==> config.mk <==
export PLATFORM = ihp-sg13g2
export DESIGN_NAME = bus_arbiter_flat
export DESIGN_NICKNAME = d
export VERILOG_FILES = /design/src/rtl/bus_arbiter_if.sv /design/src/rtl/bus_arbiter.sv /design/src/flat_wrapper.sv
export SDC_FILE = /design/constraint.sdc
export NUM_CORES = 1
export LEC_CHECK = 0
export ABC_CLOCK_PERIOD_IN_PS = 1400
export BUFFER_PORTS_ARGS = -buffer_cell sg13g2_buf_2
export CAP_MARGIN = 30
export CORE_MARGIN = 35
export CORE_UTILIZATION = 40
export CTS_BUF_LIST = sg13g2_buf_8
export CTS_CLUSTER_DIAMETER = 60
export CTS_CLUSTER_SIZE = 5
export DETAILED_ROUTE_END_ITERATION = 8
export GPL_TIMING_DRIVEN = 0
export PLACE_DENSITY = 0.7
export SLEW_MARGIN = 20
export SYNTH_ARGS = -nofsm -noshare
export SYNTH_HDL_FRONTEND = slang
export SYNTH_SLANG_ARGS = --single-unit
==> constraint.sdc <==
create_clock -name clk -period 1.4 [get_ports clk]
set_clock_uncertainty 0.05 [all_clocks]
set_input_delay 0 -clock clk [delete_from_list [all_inputs] [get_ports clk]]
set_output_delay 0 -clock clk [all_outputs]
set_load 0.03 [all_outputs]
==> src/rtl/bus_arbiter_if.sv <==
// Bus bundle between the pipeline (ibus/dbus), the arbiter and the external memory port.
// The master modport is the arbiter's view; slave is the surrounding pipeline/memory.
interface bus_arbiter_if #(
  parameter int ADDR_W = 32,
  parameter int DATA_W = 32
);
  logic                  ibus_en;
  logic [ADDR_W-1:0]     ibus_addr;
  logic [DATA_W-1:0]     ibus_rdata;
  logic                  ibus_stall;

  logic                  dbus_en;
  logic [ADDR_W-1:0]     dbus_addr;
  logic [DATA_W/8-1:0]   dbus_wen;
  logic [DATA_W-1:0]     dbus_wdata;
  logic [DATA_W-1:0]     dbus_rdata;
  logic                  dbus_stall;

  logic                  mem_req;
  logic [ADDR_W-1:0]     mem_addr;
  logic [DATA_W/8-1:0]   mem_wen;
  logic [DATA_W-1:0]     mem_wdata;
  logic                  mem_gnt;
  logic                  mem_rvalid;
  logic [DATA_W-1:0]     mem_rdata;

  modport master (
    input  ibus_en, ibus_addr,
    output ibus_rdata, ibus_stall,
    input  dbus_en, dbus_addr, dbus_wen, dbus_wdata,
    output dbus_rdata, dbus_stall,
    output mem_req, mem_addr, mem_wen, mem_wdata,
    input  mem_gnt, mem_rvalid, mem_rdata
  );

  modport slave (
    output ibus_en, ibus_addr,
    input  ibus_rdata, ibus_stall,
    output dbus_en, dbus_addr, dbus_wen, dbus_wdata,
    input  dbus_rdata, dbus_stall,
    input  mem_req, mem_addr, mem_wen, mem_wdata,
    output mem_gnt, mem_rvalid, mem_rdata
  );
endinterface

==> src/rtl/bus_arbiter.sv <==
// Shares one memory port between ibus and dbus (dbus first), one transaction in flight.
// state   | meaning
// IDLE    | no transaction; pick dbus, then ibus
// REQ     | mem_req high, request registers held until mem_gnt
// RESP    | waiting for mem_rvalid, then hand result to owner
module bus_arbiter #(
  parameter int ADDR_W = 32,
  parameter int DATA_W = 32
) (
  input  logic           clk,
  input  logic           resetn,
  input  logic           hold,
  bus_arbiter_if.master  bus
);
  localparam int BE_W = DATA_W / 8;

  localparam logic [1:0] S_IDLE = 2'd0;
  localparam logic [1:0] S_REQ  = 2'd1;
  localparam logic [1:0] S_RESP = 2'd2;

  logic [1:0]        state_q, state_d;
  logic              owner_q, owner_d;   // 1 = dbus, 0 = ibus
  logic              abort_q, abort_d;
  logic              i_done_q, i_done_d;
  logic              d_done_q, d_done_d;
  logic [ADDR_W-1:0] addr_q, addr_d;
  logic [BE_W-1:0]   wen_q, wen_d;
  logic [DATA_W-1:0] wdata_q, wdata_d;
  logic [DATA_W-1:0] irdata_q, irdata_d;
  logic [DATA_W-1:0] drdata_q, drdata_d;
  logic              owner_en;

  assign owner_en = owner_q ? bus.dbus_en : bus.ibus_en;

  always_comb begin
    state_d  = state_q;
    owner_d  = owner_q;
    abort_d  = abort_q;
    addr_d   = addr_q;
    wen_d    = wen_q;
    wdata_d  = wdata_q;
    irdata_d = irdata_q;
    drdata_d = drdata_q;
    // a completed result lives until a non-held edge consumes it
    i_done_d = i_done_q & hold;
    d_done_d = d_done_q & hold;

    case (state_q)
      S_IDLE: begin
        if (bus.dbus_en && !d_done_q) begin
          addr_d  = bus.dbus_addr;
          wen_d   = bus.dbus_wen;
          wdata_d = bus.dbus_wdata;
          owner_d = 1'b1;
          abort_d = 1'b0;
          state_d = S_REQ;
        end else if (bus.ibus_en && !i_done_q) begin
          addr_d  = bus.ibus_addr;
          wen_d   = '0;
          wdata_d = '0;
          owner_d = 1'b0;
          abort_d = 1'b0;
          state_d = S_REQ;
        end
      end
      S_REQ: begin
        if (!owner_en) abort_d = 1'b1;
        if (bus.mem_gnt) state_d = S_RESP;
      end
      S_RESP: begin
        if (bus.mem_rvalid) begin
          state_d = S_IDLE;
          // an owner that dropped its request mid-flight gets nothing back
          if (!abort_q && owner_en) begin
            if (owner_q) begin
              drdata_d = bus.mem_rdata;
              d_done_d = 1'b1;
            end else begin
              irdata_d = bus.mem_rdata;
              i_done_d = 1'b1;
            end
          end
        end else if (!owner_en) begin
          abort_d = 1'b1;
        end
      end
      default: state_d = S_IDLE;
    endcase
  end

  always_ff @(posedge clk or negedge resetn) begin
    if (!resetn) begin
      state_q  <= S_IDLE;
      owner_q  <= 1'b0;
      abort_q  <= 1'b0;
      i_done_q <= 1'b0;
      d_done_q <= 1'b0;
      addr_q   <= '0;
      wen_q    <= '0;
      wdata_q  <= '0;
      irdata_q <= '0;
      drdata_q <= '0;
    end else begin
      state_q  <= state_d;
      owner_q  <= owner_d;
      abort_q  <= abort_d;
      i_done_q <= i_done_d;
      d_done_q <= d_done_d;
      addr_q   <= addr_d;
      wen_q    <= wen_d;
      wdata_q  <= wdata_d;
      irdata_q <= irdata_d;
      drdata_q <= drdata_d;
    end
  end

  assign bus.mem_req    = (state_q == S_REQ);
  assign bus.mem_addr   = addr_q;
  assign bus.mem_wen    = wen_q;
  assign bus.mem_wdata  = wdata_q;
  assign bus.ibus_rdata = irdata_q;
  assign bus.dbus_rdata = drdata_q;
  assign bus.ibus_stall = bus.ibus_en & ~i_done_q;
  assign bus.dbus_stall = bus.dbus_en & ~d_done_q;
endmodule

==> src/flat_wrapper.sv <==
// flat-port wrapper written by rule: the top's interface ports become plain ports
module bus_arbiter_flat 
#(
  parameter int ADDR_W = 32,
  parameter int DATA_W = 32
)
  (clk, resetn, hold, bus_ibus_en, bus_ibus_addr, bus_ibus_rdata, bus_ibus_stall, bus_dbus_en, bus_dbus_addr, bus_dbus_wen, bus_dbus_wdata, bus_dbus_rdata, bus_dbus_stall, bus_mem_req, bus_mem_addr, bus_mem_wen, bus_mem_wdata, bus_mem_gnt, bus_mem_rvalid, bus_mem_rdata);
  bus_arbiter_if #(.ADDR_W(ADDR_W), .DATA_W(DATA_W)) bus_i ();
  input  logic clk;
  input  logic resetn;
  input  logic hold;
  input wire logic [$bits(bus_i.ibus_en)-1:0] bus_ibus_en;
  input wire logic [$bits(bus_i.ibus_addr)-1:0] bus_ibus_addr;
  output wire logic [$bits(bus_i.ibus_rdata)-1:0] bus_ibus_rdata;
  output wire logic [$bits(bus_i.ibus_stall)-1:0] bus_ibus_stall;
  input wire logic [$bits(bus_i.dbus_en)-1:0] bus_dbus_en;
  input wire logic [$bits(bus_i.dbus_addr)-1:0] bus_dbus_addr;
  input wire logic [$bits(bus_i.dbus_wen)-1:0] bus_dbus_wen;
  input wire logic [$bits(bus_i.dbus_wdata)-1:0] bus_dbus_wdata;
  output wire logic [$bits(bus_i.dbus_rdata)-1:0] bus_dbus_rdata;
  output wire logic [$bits(bus_i.dbus_stall)-1:0] bus_dbus_stall;
  output wire logic [$bits(bus_i.mem_req)-1:0] bus_mem_req;
  output wire logic [$bits(bus_i.mem_addr)-1:0] bus_mem_addr;
  output wire logic [$bits(bus_i.mem_wen)-1:0] bus_mem_wen;
  output wire logic [$bits(bus_i.mem_wdata)-1:0] bus_mem_wdata;
  input wire logic [$bits(bus_i.mem_gnt)-1:0] bus_mem_gnt;
  input wire logic [$bits(bus_i.mem_rvalid)-1:0] bus_mem_rvalid;
  input wire logic [$bits(bus_i.mem_rdata)-1:0] bus_mem_rdata;
  assign bus_i.ibus_en = bus_ibus_en;
  assign bus_i.ibus_addr = bus_ibus_addr;
  assign bus_ibus_rdata = bus_i.ibus_rdata;
  assign bus_ibus_stall = bus_i.ibus_stall;
  assign bus_i.dbus_en = bus_dbus_en;
  assign bus_i.dbus_addr = bus_dbus_addr;
  assign bus_i.dbus_wen = bus_dbus_wen;
  assign bus_i.dbus_wdata = bus_dbus_wdata;
  assign bus_dbus_rdata = bus_i.dbus_rdata;
  assign bus_dbus_stall = bus_i.dbus_stall;
  assign bus_mem_req = bus_i.mem_req;
  assign bus_mem_addr = bus_i.mem_addr;
  assign bus_mem_wen = bus_i.mem_wen;
  assign bus_mem_wdata = bus_i.mem_wdata;
  assign bus_i.mem_gnt = bus_mem_gnt;
  assign bus_i.mem_rvalid = bus_mem_rvalid;
  assign bus_i.mem_rdata = bus_mem_rdata;
  bus_arbiter #(.ADDR_W(ADDR_W), .DATA_W(DATA_W)) u_core (.clk(clk), .resetn(resetn), .hold(hold), .bus(bus_i));
endmodule
==> ihp-sg13g2_excerpts/config.mk <==
# Excerpt of ihp-sg13g2/config.mk
# The design's config.mk overrides what is set with ?=.
export DONT_USE_CELLS += \
sg13g2_lgcp_1 \
sg13g2_sighold \
sg13g2_slgcp_1 \
sg13g2_dfrbp_2
export IO_PLACER_V ?= Metal2
export IO_PLACER_H ?= Metal3
export MIN_ROUTING_LAYER    ?= Metal2
export MAX_ROUTING_LAYER    ?= Metal5
==> ihp-sg13g2_excerpts/tech.lef <==
# Excerpt of ihp-sg13g2/lef/sg13g2_tech.lef
LAYER Metal2
  TYPE ROUTING ;
  DIRECTION VERTICAL ;
  PITCH 0.48 ;
  WIDTH 0.20 ;
END Metal2
LAYER Metal3
  TYPE ROUTING ;
  DIRECTION HORIZONTAL ;
  PITCH 0.42 ;
  WIDTH 0.20 ;
END Metal3
LAYER Metal4
  TYPE ROUTING ;
  DIRECTION VERTICAL ;
  PITCH 0.48 ;
  WIDTH 0.20 ;
END Metal4
LAYER Metal5
  TYPE ROUTING ;
  DIRECTION HORIZONTAL ;
  PITCH 0.42 ;
  WIDTH 0.20 ;
END Metal5
# Excerpt of ihp-sg13g2/lef/sg13g2_stdcell.lef
SITE CoreSite
  CLASS CORE ;
  SIZE 0.48 BY 3.78 ;
END CoreSite
==> ihp-sg13g2_excerpts/setRC.tcl <==
# Excerpt of ihp-sg13g2/setRC.tcl
# kohm/um and pF/um, for estimates until the routed wires are extracted.
set_layer_rc -layer Metal2 -resistance 2.53519E-03 -capacitance 1.69121E-04
set_layer_rc -layer Metal3 -resistance 1.54329E-03 -capacitance 1.82832E-04
set_layer_rc -layer Metal4 -resistance 6.31424E-04 -capacitance 1.66454E-04
set_layer_rc -layer Metal5 -resistance 6.84051E-04 -capacitance 8.57431E-05
set_wire_rc -signal -resistance 2.07259E-03 -capacitance 1.73072E-04
set_wire_rc -clock -resistance 2.48603E-03 -capacitance 1.44812E-04
==> ihp-sg13g2_excerpts/cells.lib <==
/* Excerpt of the cell library that the flow read, with its values unchanged. It holds, for a
   selection of cell families, the type with the most total area after synthesis (run 1). It also
   covers part of the worst setup path after synthesis (run 1). Some of that path's arcs have their
   delay table, with only the index points near the path's slews and loads. Where several tables fit
   an arc's edges, the slowest sets its delay; tables that set no delay on this path are left out.
   The other tables are samples, cut to their first index points. Everything else is left out. */
/* ihp-sg13g2/lib/sg13g2_stdcell_typ_1p20V_25C.lib */
library (sg13g2_stdcell_typ_1p20V_25C) {
  delay_model : table_lookup;
  capacitive_load_unit (1,pf);
  leakage_power_unit : "1pW";
  time_unit : "1ns";
  voltage_unit : "1V";
  input_threshold_pct_fall : 50;
  input_threshold_pct_rise : 50;
  nom_temperature : 25;
  nom_voltage : 1.2;
  output_threshold_pct_fall : 50;
  output_threshold_pct_rise : 50;
  slew_lower_threshold_pct_fall : 20;
  slew_lower_threshold_pct_rise : 20;
  slew_upper_threshold_pct_fall : 80;
  slew_upper_threshold_pct_rise : 80;
  operating_conditions (sg13g2_stdcell_typ_1p20V_25C) {
    process : 1;
    temperature : 25;
    voltage : 1.2;
  }
  power_lut_template (POWER_7x7ds1) {
    variable_1 : input_transition_time;
    variable_2 : total_output_net_capacitance;
  }
  lu_table_template (TIMING_DELAY_7x7ds1) {
    variable_1 : input_net_transition;
    variable_2 : total_output_net_capacitance;
  }
  power_lut_template (passive_POWER_7x1ds1) {
    variable_1 : input_transition_time;
  }
  cell (sg13g2_a22oi_1) {
    area : 10.8486;
    cell_leakage_power : 138.865;
    pin (Y) {
      direction : "output";
      function : "!((A1*A2)+(B1*B2))";
    }
    pin (A1) {
      direction : "input";
      capacitance : 0.00310361;
      rise_capacitance : 0.00308057;
      fall_capacitance : 0.00312665;
    }
    pin (A2) {
      direction : "input";
      capacitance : 0.00309569;
      rise_capacitance : 0.00314706;
      fall_capacitance : 0.00304433;
    }
    pin (B1) {
      direction : "input";
      capacitance : 0.00303787;
      rise_capacitance : 0.00317505;
      fall_capacitance : 0.0029007;
    }
    pin (B2) {
      direction : "input";
      capacitance : 0.00301539;
      rise_capacitance : 0.00307879;
      fall_capacitance : 0.002952;
    }
  }
  cell (sg13g2_buf_8) {
    area : 23.5872;
    pin (X) {
      direction : "output";
      function : "A";
      timing () {
        related_pin : "A";
        timing_sense : positive_unate;
        timing_type : combinational;
        cell_rise (TIMING_DELAY_7x7ds1) {
          index_1 ("0.174, 0.3294");
          index_2 ("0.001, 0.1872");
          values ( \
            "0.118276, 0.194256", \
            "0.153844, 0.234287" \
          );
        }
      }
    }
    pin (A) {
      direction : "input";
      capacitance : 0.00856578;
      rise_capacitance : 0.00870885;
      fall_capacitance : 0.00842272;
    }
  }
  cell (sg13g2_dfrbpq_1) {
    area : 48.9888;
    cell_leakage_power : 510.516;
    pin (Q) {
      direction : "output";
      function : "IQ";
      timing () {
        related_pin : "CLK";
        timing_sense : non_unate;
        timing_type : rising_edge;
        cell_fall (TIMING_DELAY_7x7ds1) {
          index_1 ("0.0186, 0.0966, 0.174");
          index_2 ("0.001, 0.0234");
          values ( \
            "0.154285, 0.209118", \
            "0.191894, 0.246853", \
            "0.217177, 0.272107" \
          );
        }
      }
    }
    pin (CLK) {
      direction : "input";
      capacitance : 0.00276968;
      rise_capacitance : 0.00296935;
      fall_capacitance : 0.00253673;
      internal_power () {
        rise_power (passive_POWER_7x1ds1) {
          index_1 ("0.0186, 0.0966");
          values ( \
            "0.0110468, 0.0106605" \
          );
        }
      }
    }
    pin (D) {
      direction : "input";
      capacitance : 0.00141962;
      rise_capacitance : 0.00140953;
      fall_capacitance : 0.00142972;
    }
    pin (RESET_B) {
      direction : "input";
      capacitance : 0.00508666;
      rise_capacitance : 0.00509659;
      fall_capacitance : 0.00507838;
    }
    ff (IQ,IQN) {
      clear : "RESET_B'";
      clocked_on : "CLK";
      next_state : "D";
    }
  }
  cell (sg13g2_mux2_1) {
    area : 18.144;
    cell_leakage_power : 246.339;
    pin (X) {
      direction : "output";
      function : "(!S*A0)+(S*A1)";
      timing () {
        related_pin : "S";
        timing_sense : negative_unate;
        timing_type : combinational;
        when : "(A0 * !A1)";
        cell_fall (TIMING_DELAY_7x7ds1) {
          index_1 ("0.0186, 0.0966");
          index_2 ("0.001, 0.0234, 0.039");
          values ( \
            "0.138607, 0.204684, 0.240811", \
            "0.171992, 0.237997, 0.274246" \
          );
        }
      }
      internal_power () {
        related_pin : "S";
        rise_power (POWER_7x7ds1) {
          index_1 ("0.0186, 0.0966");
          index_2 ("0.001, 0.0234");
          values ( \
            "0.00907677, 0.00945737", \
            "0.00898543, 0.00934673" \
          );
        }
      }
    }
    pin (A0) {
      direction : "input";
      capacitance : 0.00278055;
      rise_capacitance : 0.00282301;
      fall_capacitance : 0.00273808;
    }
    pin (A1) {
      direction : "input";
      capacitance : 0.00288461;
      rise_capacitance : 0.0029269;
      fall_capacitance : 0.00284232;
    }
    pin (S) {
      direction : "input";
      capacitance : 0.00505031;
      rise_capacitance : 0.00509659;
      fall_capacitance : 0.00500403;
    }
  }
  cell (sg13g2_nand2b_2) {
    area : 14.5152;
    pin (Y) {
      direction : "output";
      function : "!(!A_N*B)";
      timing () {
        related_pin : "A_N";
        timing_sense : positive_unate;
        timing_type : combinational;
        cell_fall (TIMING_DELAY_7x7ds1) {
          index_1 ("0.0186, 0.0966");
          index_2 ("0.001, 0.0468");
          values ( \
            "0.0842136, 0.188233", \
            "0.122387, 0.226631" \
          );
        }
      }
    }
    pin (A_N) {
      direction : "input";
      capacitance : 0.00219968;
      rise_capacitance : 0.00223209;
      fall_capacitance : 0.00216728;
    }
    pin (B) {
      direction : "input";
      capacitance : 0.00561566;
      rise_capacitance : 0.00570838;
      fall_capacitance : 0.00552294;
    }
  }
  cell (sg13g2_nor2_2) {
    area : 10.8864;
    pin (Y) {
      direction : "output";
      function : "!(A+B)";
      timing () {
        related_pin : "A";
        timing_sense : negative_unate;
        timing_type : combinational;
        cell_rise (TIMING_DELAY_7x7ds1) {
          index_1 ("0.0186, 0.0966");
          index_2 ("0.039, 0.0648");
          values ( \
            "0.15156, 0.226241", \
            "0.183051, 0.258155" \
          );
        }
      }
    }
    pin (A) {
      direction : "input";
      capacitance : 0.00580332;
      rise_capacitance : 0.0057576;
      fall_capacitance : 0.00584904;
    }
    pin (B) {
      direction : "input";
      capacitance : 0.00560432;
      rise_capacitance : 0.00575112;
      fall_capacitance : 0.00545751;
    }
  }
}
## Use of the excerpt's cells after synthesis (run 1)

Cells by type:

| library cell | count | area of all instances (um^2) |
|---|---|---|
| dfrbpq_1 | 138 | 6760.5 |
| mux2_1 | 122 | 2213.6 |
| a22oi_1 | 37 | 401.4 |
| buf_8 | 10 | 235.9 |
| nand2b_2 | 2 | 29.0 |
| nor2_2 | 2 | 21.8 |
| types not in the excerpt (12) | 73 | 609.6 |
| total | 384 | 10271.7 |

## Worst setup path after synthesis (run 1), arc by arc

Ideal clock, no wire load.

- Kind: reg2reg
- Launch clock arrival: 0.0000 ns

Arcs:

| library cell | arc | edge in and out | input slew (ns) | output load (pF) | cell delay (ns) |
|---|---|---|---|---|---|
| dfrbpq_1 | CLK to Q | rise to fall | 0.0000 | 0.0081 | 0.1628 |
| nand2b_2 | A_N to Y | fall to fall | 0.0350 | 0.0085 | 0.1092 |
| nand2b_2 | A_N to Y | fall to fall | 0.0444 | 0.0117 | 0.1211 |
| nor2_2 | A to Y | fall to rise | 0.0515 | 0.0414 | 0.1718 |
| buf_8 | A to X | rise to rise | 0.1872 | 0.0510 | 0.1418 |
| mux2_1 | S to X | rise to fall | 0.0454 | 0.0014 | 0.1514 |

- Arrival time: 0.8581 ns
- Data required time: 1.2276 ns
- Setup slack: 0.3695 ns

==> impl_metrics.py, run 1 <==
metrics = {
    "route": {
        "highest_metal_used": "Metal5",
        "routed_wirelength_mm": 34.92,
        "routed_via_density": 5.681,
        "metal4WireLength_mm": 1.009,
        "routed-via-count": 5119,
        "drtPass1Iterations": 4,
        "routed_wire_length_per_instance_um": 38.76,
        "route.layer.metal2.wl_mm": 20.41,
        "antenna_nets_post_route": 0,
        "metal3WireLength_mm": 13.49,
        "drc": 0,
        "dr.first_iter.drc_count": 264,
    },
    "critical_path": {
        "cpPeakStageDelay_ns": 0.39,
        "series_of_cell_instances_along_the_critical_path": "nor2b_1 -> buf_8 -> buf_2 -> mux2_1 -> dlygate4sd3_1 -> mux2_1",
        "highest_net_fanout_along_the_worst_path": 8,
        "critPathLaunchType": "flop",
        "timing_worst_setup_path_type": "flop to flop",
        "data_arrival_time_of_the_worst_path_ns": 1.47,
        "critical-path-slowest-cell": "sg13g2_dlygate4sd3_1",
        "worst_ep_required_time_ns": 1.53,
        "path_common_cell": "sg13g2_mux2_1",
        "crit_path_end_kind": "flop",
    },
    "global_route": {
        "first_global_vias": 5497,
        "antenna_found_initial": 0,
        "maximum_number_of_pins_on_one_net_before_global_route_repair": 17,
        "grt_pass1_wl_mm": 47.89,
        "overflow": 0,
        "groute.usage.overall_pct": 8.525,
    },
    "power": {
        "p_leak_nw": 694.3,
        "cellPowerDensity_nw_per_um2": 1100,
        "pwr-share-clk_pct": 21.2,
        "net-switching-power_mw": 5.252,
        "p_int_mw": 12.95,
        "p_comb_share_pct": 32.2,
        "power.switching_fraction_pct": 28.85,
        "worst_ir_drop_vdd_mv": 18.49,
        "share_seq_of_total_power_pct": 46.6,
    },
    "die": {
        "std_cell_rows": 41,
        "fp.dieH_um": 230.3,
        "die_width_um": 230.3,
        "placeableCoreArea_um2": 24770,
        "tap_cells": 0,
        "dieArea_um2": 53020,
        "io-pin-count": 274,
        "initial_utilization_pct": 41.47,
    },
    "cts": {
        "tritoncts.num_buffers": 49,
        "clk_path_buf_depth": 3,
        "ctsHtreeMaxLevel": 5,
        "clkSlewWorstSetupHoldPaths_ns": 0.03,
        "tritoncts_num_sinks": 138,
        "root_buffer": "sg13g2_buf_8",
        "clock_latency_ns": 0.30,
        "cts_tree": "built",
    },
    "sta": {
        "worstMarginPinSlew_ns": 0.2642,
        "final_min_period_over_clock_period_pct": 95.74,
        "rsz_0062_raised_after_global_routing": "false",
        "maxClockFrequency_mhz": 746.0,
        "timing.max_slew.rel_slack_pct": 89.46,
        "timing.final.hold_violations": 0,
        "setup_violations": 0,
        "finalCriticalPeriod_ns": 1.340,
        "finalMaxSlewViolations": 0,
        "drv_fanout": 1,
        "holdWs_ns": 0.01047,
    },
    "status": {
        "violations": "max-fanout violations",
        "run_status": "finished, violations left",
    },
    "yosys": {
        "avgSynthCellArea_um2": 26.75,
        "yosys_warnings": 1,
        "synth_nets": 523,
        "netlist_area_um2": 10270,
        "netlist_instances": 384,
        "ys_seq_elements": 138,
        "post_synth_xor_area_fraction_pct": 0,
        "share_of_cell_area_taken_by_muxes_after_synthesis_pct": 22.72,
        "synth_comb_area_leader": "multiplexers",
        "synth_cell_type_count": 18,
        "post_synth_and_or_nand_nor_area_fraction_pct": 1.360,
        "share_of_the_synthesized_area_in_compound_gates_ao_oa_aoi_oai_pct": 4.632,
        "sequential_cell_area_fraction_in_the_yosys_report_pct": 65.82,
    },
    "placed_design": {
        "gp_congestion": 0.6106,
        "dp.final_hpwl_mm": 25.76,
        "port_buffers": 273,
    },
    "layout": {
        "area.sequential_um2": 6760,
        "flow.area_growth_from_synthesis_pct": 61.18,
        "n_antenna_cell": 0,
        "finalNetCount": 1032,
        "fillcell_total": 1070,
        "multi_input_area_um2": 2950,
        "post-route-util_pct": 66.84,
        "post_route_cells_drive_above_1_share_pct": 39.84,
    },
    "job": {
        "drv.max_cap_violation_count": 0,
    },
    "min_path": {
        "hold_path.class": "input pin to flop",
    },
}
## through the flow
| step | area, um2 | std cells | worst slack [ns] | setup TNS (ns) | total power, mW |
|---|---|---|---|---|---|
| 6_report | 16560 | 901 | 0.05959 | 0 | 18.21 |
| 5_1_grt | 16560 | 901 | 0.001893 | 0 | 18.93 |
| 4_1_cts | 16540 | 900 | 0.009169 | 0 | 18.22 |
| 3_5_place_dp | 13070 | 701 | -0.05087 | -1.412 | 14.09 |
| 3_3_place_gp | 12750 | 657 | -0.5194 | -66.45 | 13.91 |
| 2_1_floorplan | 10270 | 384 | 0.3695 | 0 | 11.69 |
## timing repair
action / 4_1_cts / 5_1_grt
endpoints found under the hold margin: 137 / 0
hold buffers: 135 / 0
gates resized for setup: 1 / 3
pin swaps: 2 / 0
endpoints found under the setup margin: 47 / 17
setup buffers: 5 / 0
## worst paths after layout
| path | cells after the start | slack, ns | start | endpoint |
|---|---|---|---|---|
| worst min-delay path | 5 | 0.01 | bus_dbus_en | u_core.abort_q$_DFFE_PN0P_ |
| min in group asynchronous | 2 | 0.02 | resetn | u_core.state_q[1]$_DFFE_PN0P_ |
| worst max register to register | 6 | 0.06 | u_core.d_done_q$_DFF_PN0_ | u_core.bus.mem_addr[13]$_DFFE_PN0P_ |
| max in group asynchronous | 5 | 0.60 | resetn | u_core.bus.dbus_rdata[2]$_DFFE_PN0P_ |
| worst max-delay path | 6 | 0.06 | u_core.d_done_q$_DFF_PN0_ | u_core.bus.mem_addr[13]$_DFFE_PN0P_ |
| worst min register to register | 1 | 0.26 | u_core.bus.dbus_rdata[26]$_DFFE_PN0P_ | u_core.bus.dbus_rdata[26]$_DFFE_PN0P_ |
## flip-flops by register name (all words and copies together) (netlist names)
signal and count:
u_core.bus.dbus_rdata 32, u_core.bus.ibus_rdata 32, u_core.bus.mem_addr 32, u_core.bus.mem_wdata 32, u_core.bus.mem_wen 4, u_core.state_q 2, u_core.abort_q 1, u_core.d_done_q 1
u_core.i_done_q 1, u_core.owner_q 1
## cell usage after synthesis (all sizes together)
| library cell | count | area, um2 |
|---|---|---|
| dfrbpq | 138 | 6760 |
| mux2 | 128 | 2333 |
| inv | 38 | 206.8 |
| a22oi | 37 | 401.4 |
| buf | 22 | 355.6 |
| nand2b | 4 | 47.17 |
| o21ai | 4 | 36.29 |
| a21o | 3 | 38.10 |
| nor2 | 3 | 29.03 |
| nor2b | 3 | 30.84 |
| and2 | 2 | 18.14 |
| nand2 | 2 | 14.52 |
## cell families after synthesis
logic type | count (synthesis)
flops | 138
compound gates | 44
mux | 128
buf+inv | 60
simple gates | 14
## metal layers
layer / global-route usage [%] / vias to the layer above
Metal1: - / 2494
Metal2: 23.52 / 2496
Metal3: 11.61 / 127
Metal4: 0.2551 / 2
Metal5: 0 / -
## final cells by class
type / instances / share of cell area [%]
multi-input combinational: 186 / 17.82
clock buffer: 49 / 6.980
timing repair buffer: 458 / 30.59
inverter: 38 / 1.249
sequential: 138 / 40.83
buffer: 22 / 2.202
clock inverter: 10 / 0.3287
## placed cells by master, fill, tap and decap left out, drive strengths merged, types with 3 or more instances in the layout
cell type,instances
dfrbpq,138
dlygate4sd3,135
a22oi,37
buf,394
nor2b,3
inv,48
a21o,3
mux2,128
nor2,3
nand2b,4
o21ai,4
## power by group through the flow
stage	sequential, mW	clock, mW	combinational, mW
finish	8.48	3.86	5.87
global route	8.61	4.10	6.21
CTS	8.46	3.89	5.87
detailed placement	8.47	0	5.62
global placement	8.44	0	5.47
floorplan	9.96	0	1.73
## worst max-delay path, delay by kind of cell, from the launching register on
kind | cells | cell delay [ns]
simple gates | 1 | 0.09
mux | 2 | 0.29
flops | 1 | 0.18
buf+inv | 3 | 0.61
Note: power is estimated with default switching activity, not from simulation.
==> inputs of run 2 (changes only) <==
- ABC_CLOCK_PERIOD_IN_PS: 1400 -> 1150
- GPL_TIMING_DRIVEN: 0 -> default
- PLACE_DENSITY: 0.7 -> 0.72
- clock period: 1.4 -> 1.15 ns (I/O delays scaled with it)
==> impl_metrics.py, run 2 (synthesis results as in run 1) <==
metrics = {
    "status": {
        "run_status": "finished, violations left",
        "violations": "max-fanout violations",
    },
    "critical_path": {
        "crit_path_end_kind": "flop",
        "series_of_cell_instances_along_the_critical_path": "dlygate4sd3_1 -> buf_2 -> nor2b_1 -> o21ai_1 -> buf_8 -> buf_2 -> mux2_1",
        "timing_worst_setup_path_type": "input pin to flop",
        "path_buf_inv": 4,
        "worst_ep_required_time_ns": 1.27,
        "worst_r2r_endpoint": "u_core.bus.mem_addr[14]$_DFFE_PN0P_",
        "data_arrival_time_of_the_worst_path_ns": 1.21,
        "critPathLaunchType": "input pin",
        "reg2reg_from": "u_core.i_done_q$_DFF_PN0_",
        "crit_end": "u_core.bus.mem_addr[14]$_DFFE_PN0P_",
        "cp_num_cells": 7,
        "worstSetupStartpoint": "bus_ibus_en",
        "cpPeakStageDelay_ns": 0.38,
        "critical-path-slowest-cell": "sg13g2_dlygate4sd3_1",
        "highest_net_fanout_along_the_worst_path": 8,
        "setup.reg_to_reg.worst_slack_ns": 0.08,
        "crit_family": "buffers and inverters",
        "worstRegToRegCells": 5,
        "path_common_cell": "sg13g2_buf_2",
    },
    "power": {
        "pwr-share-clk_pct": 21.2,
        "fin_total_pwr_mw": 22.13,
        "share_seq_of_total_power_pct": 46.9,
        "cellPowerDensity_nw_per_um2": 1329,
        "p_leak_nw": 692.2,
        "net-switching-power_mw": 6.407,
        "p_comb_share_pct": 32.0,
        "power.switching_fraction_pct": 28.95,
        "worst_ir_drop_vdd_mv": 14.42,
        "p_int_mw": 15.73,
    },
    "cts": {
        "ctsHtreeMaxLevel": 5,
        "root_buffer": "sg13g2_buf_8",
        "post_cts.repair.setup_buffers": 0,
        "clkSlewWorstSetupHoldPaths_ns": 0.02,
        "tritoncts.num_buffers": 49,
        "clock_latency_ns": 0.30,
        "cts_tree": "built",
        "clk_path_buf_depth": 3,
        "tritoncts_num_sinks": 138,
    },
    "global_route": {
        "overflow": 0,
        "grt.busiest_layer": "Metal2",
        "globalRoutemetal2Util_pct": 23.61,
        "metal3_usage_pct": 12.14,
        "groute.usage.overall_pct": 8.716,
        "grt.metal4_usage_pct": 0.3704,
        "maximum_number_of_pins_on_one_net_before_global_route_repair": 17,
        "antenna_found_initial": 0,
        "first_global_vias": 5440,
        "grt_pass1_wl_mm": 48.61,
    },
    "sta": {
        "finalMaxSlewViolations": 0,
        "setup_violations": 0,
        "worstMarginPinSlew_ns": 0.2508,
        "rsz_0062_raised_after_global_routing": "false",
        "maxClockFrequency_mhz": 919.0,
        "final_min_period_over_clock_period_pct": 94.62,
        "timing.final.hold_violations": 0,
        "finalCriticalPeriod_ns": 1.088,
        "postLayoutSetupSlackWorst_ns": 0.06187,
        "drv_fanout": 1,
        "timing.max_slew.rel_slack_pct": 90.00,
    },
    "layout": {
        "multi_input_area_um2": 2954,
        "n_antenna_cell": 0,
        "commonest_cells_after_routing_fill_and_taps_aside": "sg13g2_buf_2, sg13g2_dlygate4sd3_1, sg13g2_dfrbpq_1",
        "area.sequential_um2": 6760,
        "flow.area_growth_from_synthesis_pct": 62.12,
        "finalNetCount": 1027,
        "fillcell_total": 1055,
        "post-route-util_pct": 67.23,
        "post_route_cells_drive_above_1_share_pct": 41.63,
        "layout_commonest_cell": "sg13g2_buf_2",
    },
    "placed_design": {
        "dp.final_hpwl_mm": 24.68,
        "gp_congestion": 0.6174,
        "port_buffers": 273,
        "dpl_worst_slack_ns": -0.02629,
    },
    "route": {
        "routed_wirelength_mm": 35.68,
        "routed_wire_length_per_instance_um": 39.82,
        "drc": 0,
        "routed_via_density": 5.746,
        "routed-via-count": 5148,
        "drtPass1Iterations": 4,
        "dr.first_iter.drc_count": 310,
        "antenna_nets_post_route": 0,
    },
    "die": {
        "fp.dieH_um": 230.3,
        "die_width_um": 230.3,
        "io-pin-count": 274,
        "dieArea_um2": 53020,
        "initial_utilization_pct": 41.47,
        "tap_cells": 0,
        "placeableCoreArea_um2": 24770,
        "std_cell_rows": 41,
    },
    "job": {
        "drv.max_cap_violation_count": 0,
    },
    "min_path": {
        "hold_path.class": "input pin to flop",
    },
}
==> run 2: cell count changes in the layout (fill, tap and decap cells not counted) <==
| cell | delta |
|---|---|
| sg13g2_buf_1 | -21 |
| sg13g2_buf_2 | +7 |
| sg13g2_buf_4 | +1 |
| sg13g2_buf_8 | +5 |
| sg13g2_dlygate4sd3_1 | +3 |
| sg13g2_nor2b_1 | -1 |
| sg13g2_nor2b_2 | +1 |
==> run 2: worst min-delay path by stage <==
stage	startpoint	to	slack, ns	cells after the start
after CTS	bus_dbus_wdata[6]	u_core.bus.mem_wdata[6]$_DFFE_PN0P_	0.18	4
final	bus_dbus_en	u_core.bus.mem_addr[1]$_DFFE_PN0P_	0.19	5
after global placement	bus_mem_gnt	u_core.state_q[0]$_DFFE_PN0P_	0.11	2
after floorplan	bus_mem_rvalid	u_core.state_q[1]$_DFFE_PN0P_	0.03	1
after detailed placement	bus_mem_gnt	u_core.state_q[0]$_DFFE_PN0P_	0.12	2
after global routing	bus_dbus_wdata[5]	u_core.bus.mem_wdata[5]$_DFFE_PN0P_	0.17	4
==> run 2: cell type report <==
| cell class | count | share of cell area, % |
|---|---|---|
| Clock buffer | 49 | 6.940 |
| Multi-Input combinational cell | 186 | 17.74 |
| Clock inverter | 10 | 0.3268 |
| Inverter | 38 | 1.242 |
| Timing Repair Buffer | 475 | 33.16 |
| Sequential cell | 138 | 40.59 |
==> run 2: per-stage QoR <==
step / cell area (um2) / hold WS, ns / instances / TNS, ns
final: 16650 / 0.1934 / 896 / 0
after detailed placement: 13160 / 0.1178 / 699 / -0.1210
after floorplan: 10270 / 0.03092 / 384 / 0
after global placement: 13150 / 0.1145 / 698 / 0
after CTS: 16630 / 0.1773 / 896 / 0
after global routing: 16650 / 0.1749 / 896 / 0
==> run 2: power by group through the flow <==
stage | clock network [mW] | registers [mW] | logic [mW]
final | 4.69 | 10.4 | 7.08
after global routing | 4.98 | 10.5 | 7.49
after CTS | 4.73 | 10.3 | 6.99
after detailed placement | 0 | 10.4 | 6.68
after global placement | 0 | 10.3 | 6.60
after floorplan | 0 | 12.1 | 2.10
==> run 2: metal layers <==
layer | wire, um | part of all wire, %
Metal3 | 13900 | 39
Metal4 | 1554 | 4.4
Metal5 | 0 | 0
Metal2 | 20230 | 57
==> run 2: worst register-to-register path: stages (launching register included) <==
cell and delay, ns:
sg13g2_dfrbpq_1 0.19, sg13g2_nor2b_1 0.05, sg13g2_o21ai_1 0.17, sg13g2_buf_8 0.14, sg13g2_buf_2 0.16, sg13g2_mux2_1 0.20
==> run 2: timing repair <==
action	in CTS	in global routing
endpoints found under the setup margin	8	41
endpoints found under the hold margin	143	0
pin swaps	0	2
gates resized for setup	1	9
hold buffers	138	0
==> inputs of run 3 (changes only) <==
- ABC_CLOCK_PERIOD_IN_PS: 1150 -> 1100
- PLACE_DENSITY: 0.72 -> 0.7
- clock period: 1.15 -> 1.1 ns (I/O delays scaled with it)
==> impl_metrics.py, run 3 (synthesis results as in run 1) <==
metrics = {
    "min_path": {
        "hold_path.class": "input pin to flop",
    },
    "critical_path": {
        "timing_worst_setup_path_type": "flop to flop",
        "crit_path_end_kind": "flop",
        "setup.reg_to_reg.worst_slack_ns": 0.04,
        "worst_ep_required_time_ns": 1.23,
        "highest_net_fanout_along_the_worst_path": 5,
        "data_arrival_time_of_the_worst_path_ns": 1.19,
        "critPathLaunchType": "flop",
    },
    "sta": {
        "timing.max_slew.rel_slack_pct": 90.36,
        "rsz_0062_raised_after_global_routing": "true",
        "maxClockFrequency_mhz": 939.5,
        "final_min_period_over_clock_period_pct": 96.76,
        "timing.final.hold_violations": 0,
        "setup_violations": 0,
        "finalCriticalPeriod_ns": 1.064,
        "drv_fanout": 1,
        "finalMaxSlewViolations": 0,
        "holdWs_ns": 0.01935,
        "worstMarginPinSlew_ns": 0.2418,
    },
    "cts": {
        "clkSlewWorstSetupHoldPaths_ns": 0.03,
        "cts_tree": "built",
        "tritoncts.num_buffers": 49,
        "ctsHtreeMaxLevel": 5,
        "clock_latency_ns": 0.30,
        "tritoncts_num_sinks": 138,
        "clk_path_buf_depth": 3,
        "root_buffer": "sg13g2_buf_8",
    },
    "die": {
        "placeableCoreArea_um2": 24770,
        "dieArea_um2": 53020,
        "io-pin-count": 274,
        "fp.dieH_um": 230.3,
        "die_width_um": 230.3,
        "tap_cells": 0,
        "std_cell_rows": 41,
        "initial_utilization_pct": 41.47,
    },
    "route": {
        "routed_via_density": 5.712,
        "dr.first_iter.drc_count": 333,
        "drc": 0,
        "antenna_nets_post_route": 0,
        "routed-via-count": 5209,
        "routed_wirelength_mm": 35.59,
        "routed_wire_length_per_instance_um": 39.03,
        "drtPass1Iterations": 4,
    },
    "global_route": {
        "maximum_number_of_pins_on_one_net_before_global_route_repair": 17,
        "antenna_found_initial": 1,
        "overflow": 0,
        "groute.usage.overall_pct": 8.455,
        "first_global_vias": 5391,
        "grt_pass1_wl_mm": 47.46,
    },
    "job": {
        "drv.max_cap_violation_count": 0,
    },
    "placed_design": {
        "dp.final_hpwl_mm": 25.22,
        "gp_congestion": 0.6062,
        "instance_area_at_placement_um2": 13190,
        "port_buffers": 273,
    },
    "status": {
        "violations": "max-fanout violations",
        "run_status": "finished, violations left",
    },
    "power": {
        "worst_ir_drop_vdd_mv": 15.28,
        "fin_total_pwr_mw": 23.57,
        "cellPowerDensity_nw_per_um2": 1382,
        "p_leak_nw": 688.3,
    },
    "layout": {
        "finalNetCount": 1042,
        "multi_input_area_um2": 2954,
        "flow.area_growth_from_synthesis_pct": 65.97,
        "final_instance_area_um2": 17050,
        "area.sequential_um2": 6764,
        "post_route_cells_drive_above_1_share_pct": 41.60,
        "layout_commonest_cell": "sg13g2_buf_2",
        "commonest_cells_after_routing_fill_and_taps_aside": "sg13g2_buf_2, sg13g2_dlygate4sd3_1, sg13g2_dfrbpq_1",
        "fillcell_total": 986,
    },
}
-- run 3: changes by cell type in the layout (fill, tap and decap cells not counted), sizes merged --
cell         previous run  this run
buf                   386       403
antennanp               0         1
dlygate4sd3           138       136
-- run 3: report_power, final --
group | switching (mW) | total [mW] | internal (mW)
sequential | 0.825 | 10.8 | 10.0
clock | 1.64 | 4.92 | 3.28
combinational | 4.30 | 7.82 | 3.52
-- run 3: worst max-delay path: stages (launching register included) --
cell	delay, ns
sg13g2_dfrbpq_2	0.19
sg13g2_nor2b_2	0.04
sg13g2_o21ai_1	0.18
sg13g2_buf_4	0.19
sg13g2_buf_16	0.09
sg13g2_buf_2	0.08
sg13g2_a22oi_1	0.08
sg13g2_inv_1	0.05
-- run 3: worst paths after layout --
path | from | endpoint | cells past startpoint
setup / recovery | u_core.d_done_q$_DFF_PN0_ | u_core.bus.mem_wdata[19]$_DFFE_PN0P_ | 7
hold / removal | bus_dbus_en | u_core.abort_q$_DFFE_PN0P_ | 5
setup reg to reg | u_core.d_done_q$_DFF_PN0_ | u_core.bus.mem_wdata[19]$_DFFE_PN0P_ | 7
hold reg to reg | u_core.bus.dbus_rdata[25]$_DFFE_PN0P_ | u_core.bus.dbus_rdata[25]$_DFFE_PN0P_ | 1
max in group asynchronous | resetn | u_core.bus.mem_addr[2]$_DFFE_PN0P_ | 5
min in group asynchronous | resetn | u_core.bus.dbus_rdata[31]$_DFFE_PN0P_ | 2
-- run 3: per-stage QoR --
step           setup TNS [ns]  setup WS [ns]  std cells  utilization, %
5_1_grt               -0.2909       -0.03817        912           68.83
3_3_place_gp        -0.003128      -0.001096        697           53.19
4_1_cts                     0        0.01033        902           67.45
6_report                    0        0.03565        912           68.83
3_5_place_dp           -1.946        -0.1491        699           53.25
2_1_floorplan               0        0.06953        384               -
-- run 3: what timing repair did --
item                       CTS  global route
gates resized for setup      7            30
hold endpoints to repair   141             0
pin swaps                    2             4
setup endpoints to repair   40            80
setup buffers                8            10
hold buffers               136             0
-- run 3: per-layer routing --
metal / part of all wire (%) / vias to the layer above / wire [um] / track usage (%)
Metal3: 37 / 173 / 13000 / 11.24
Metal1: - / 2517 / - / -
Metal4: 4.9 / 0 / 1741 / 0.4444
Metal5: 0 / - / 0 / 0
Metal2: 59 / 2519 / 20860 / 23.49
-- run 3: final cells by class --
cell class / count / area share, %
sequential: 138 / 39.67
timing repair buffer: 490 / 34.66
multi-input combinational: 186 / 17.32
clock buffer: 49 / 6.779
inverter: 38 / 1.213
clock inverter: 10 / 0.3193
antenna: 1 / 0.03193
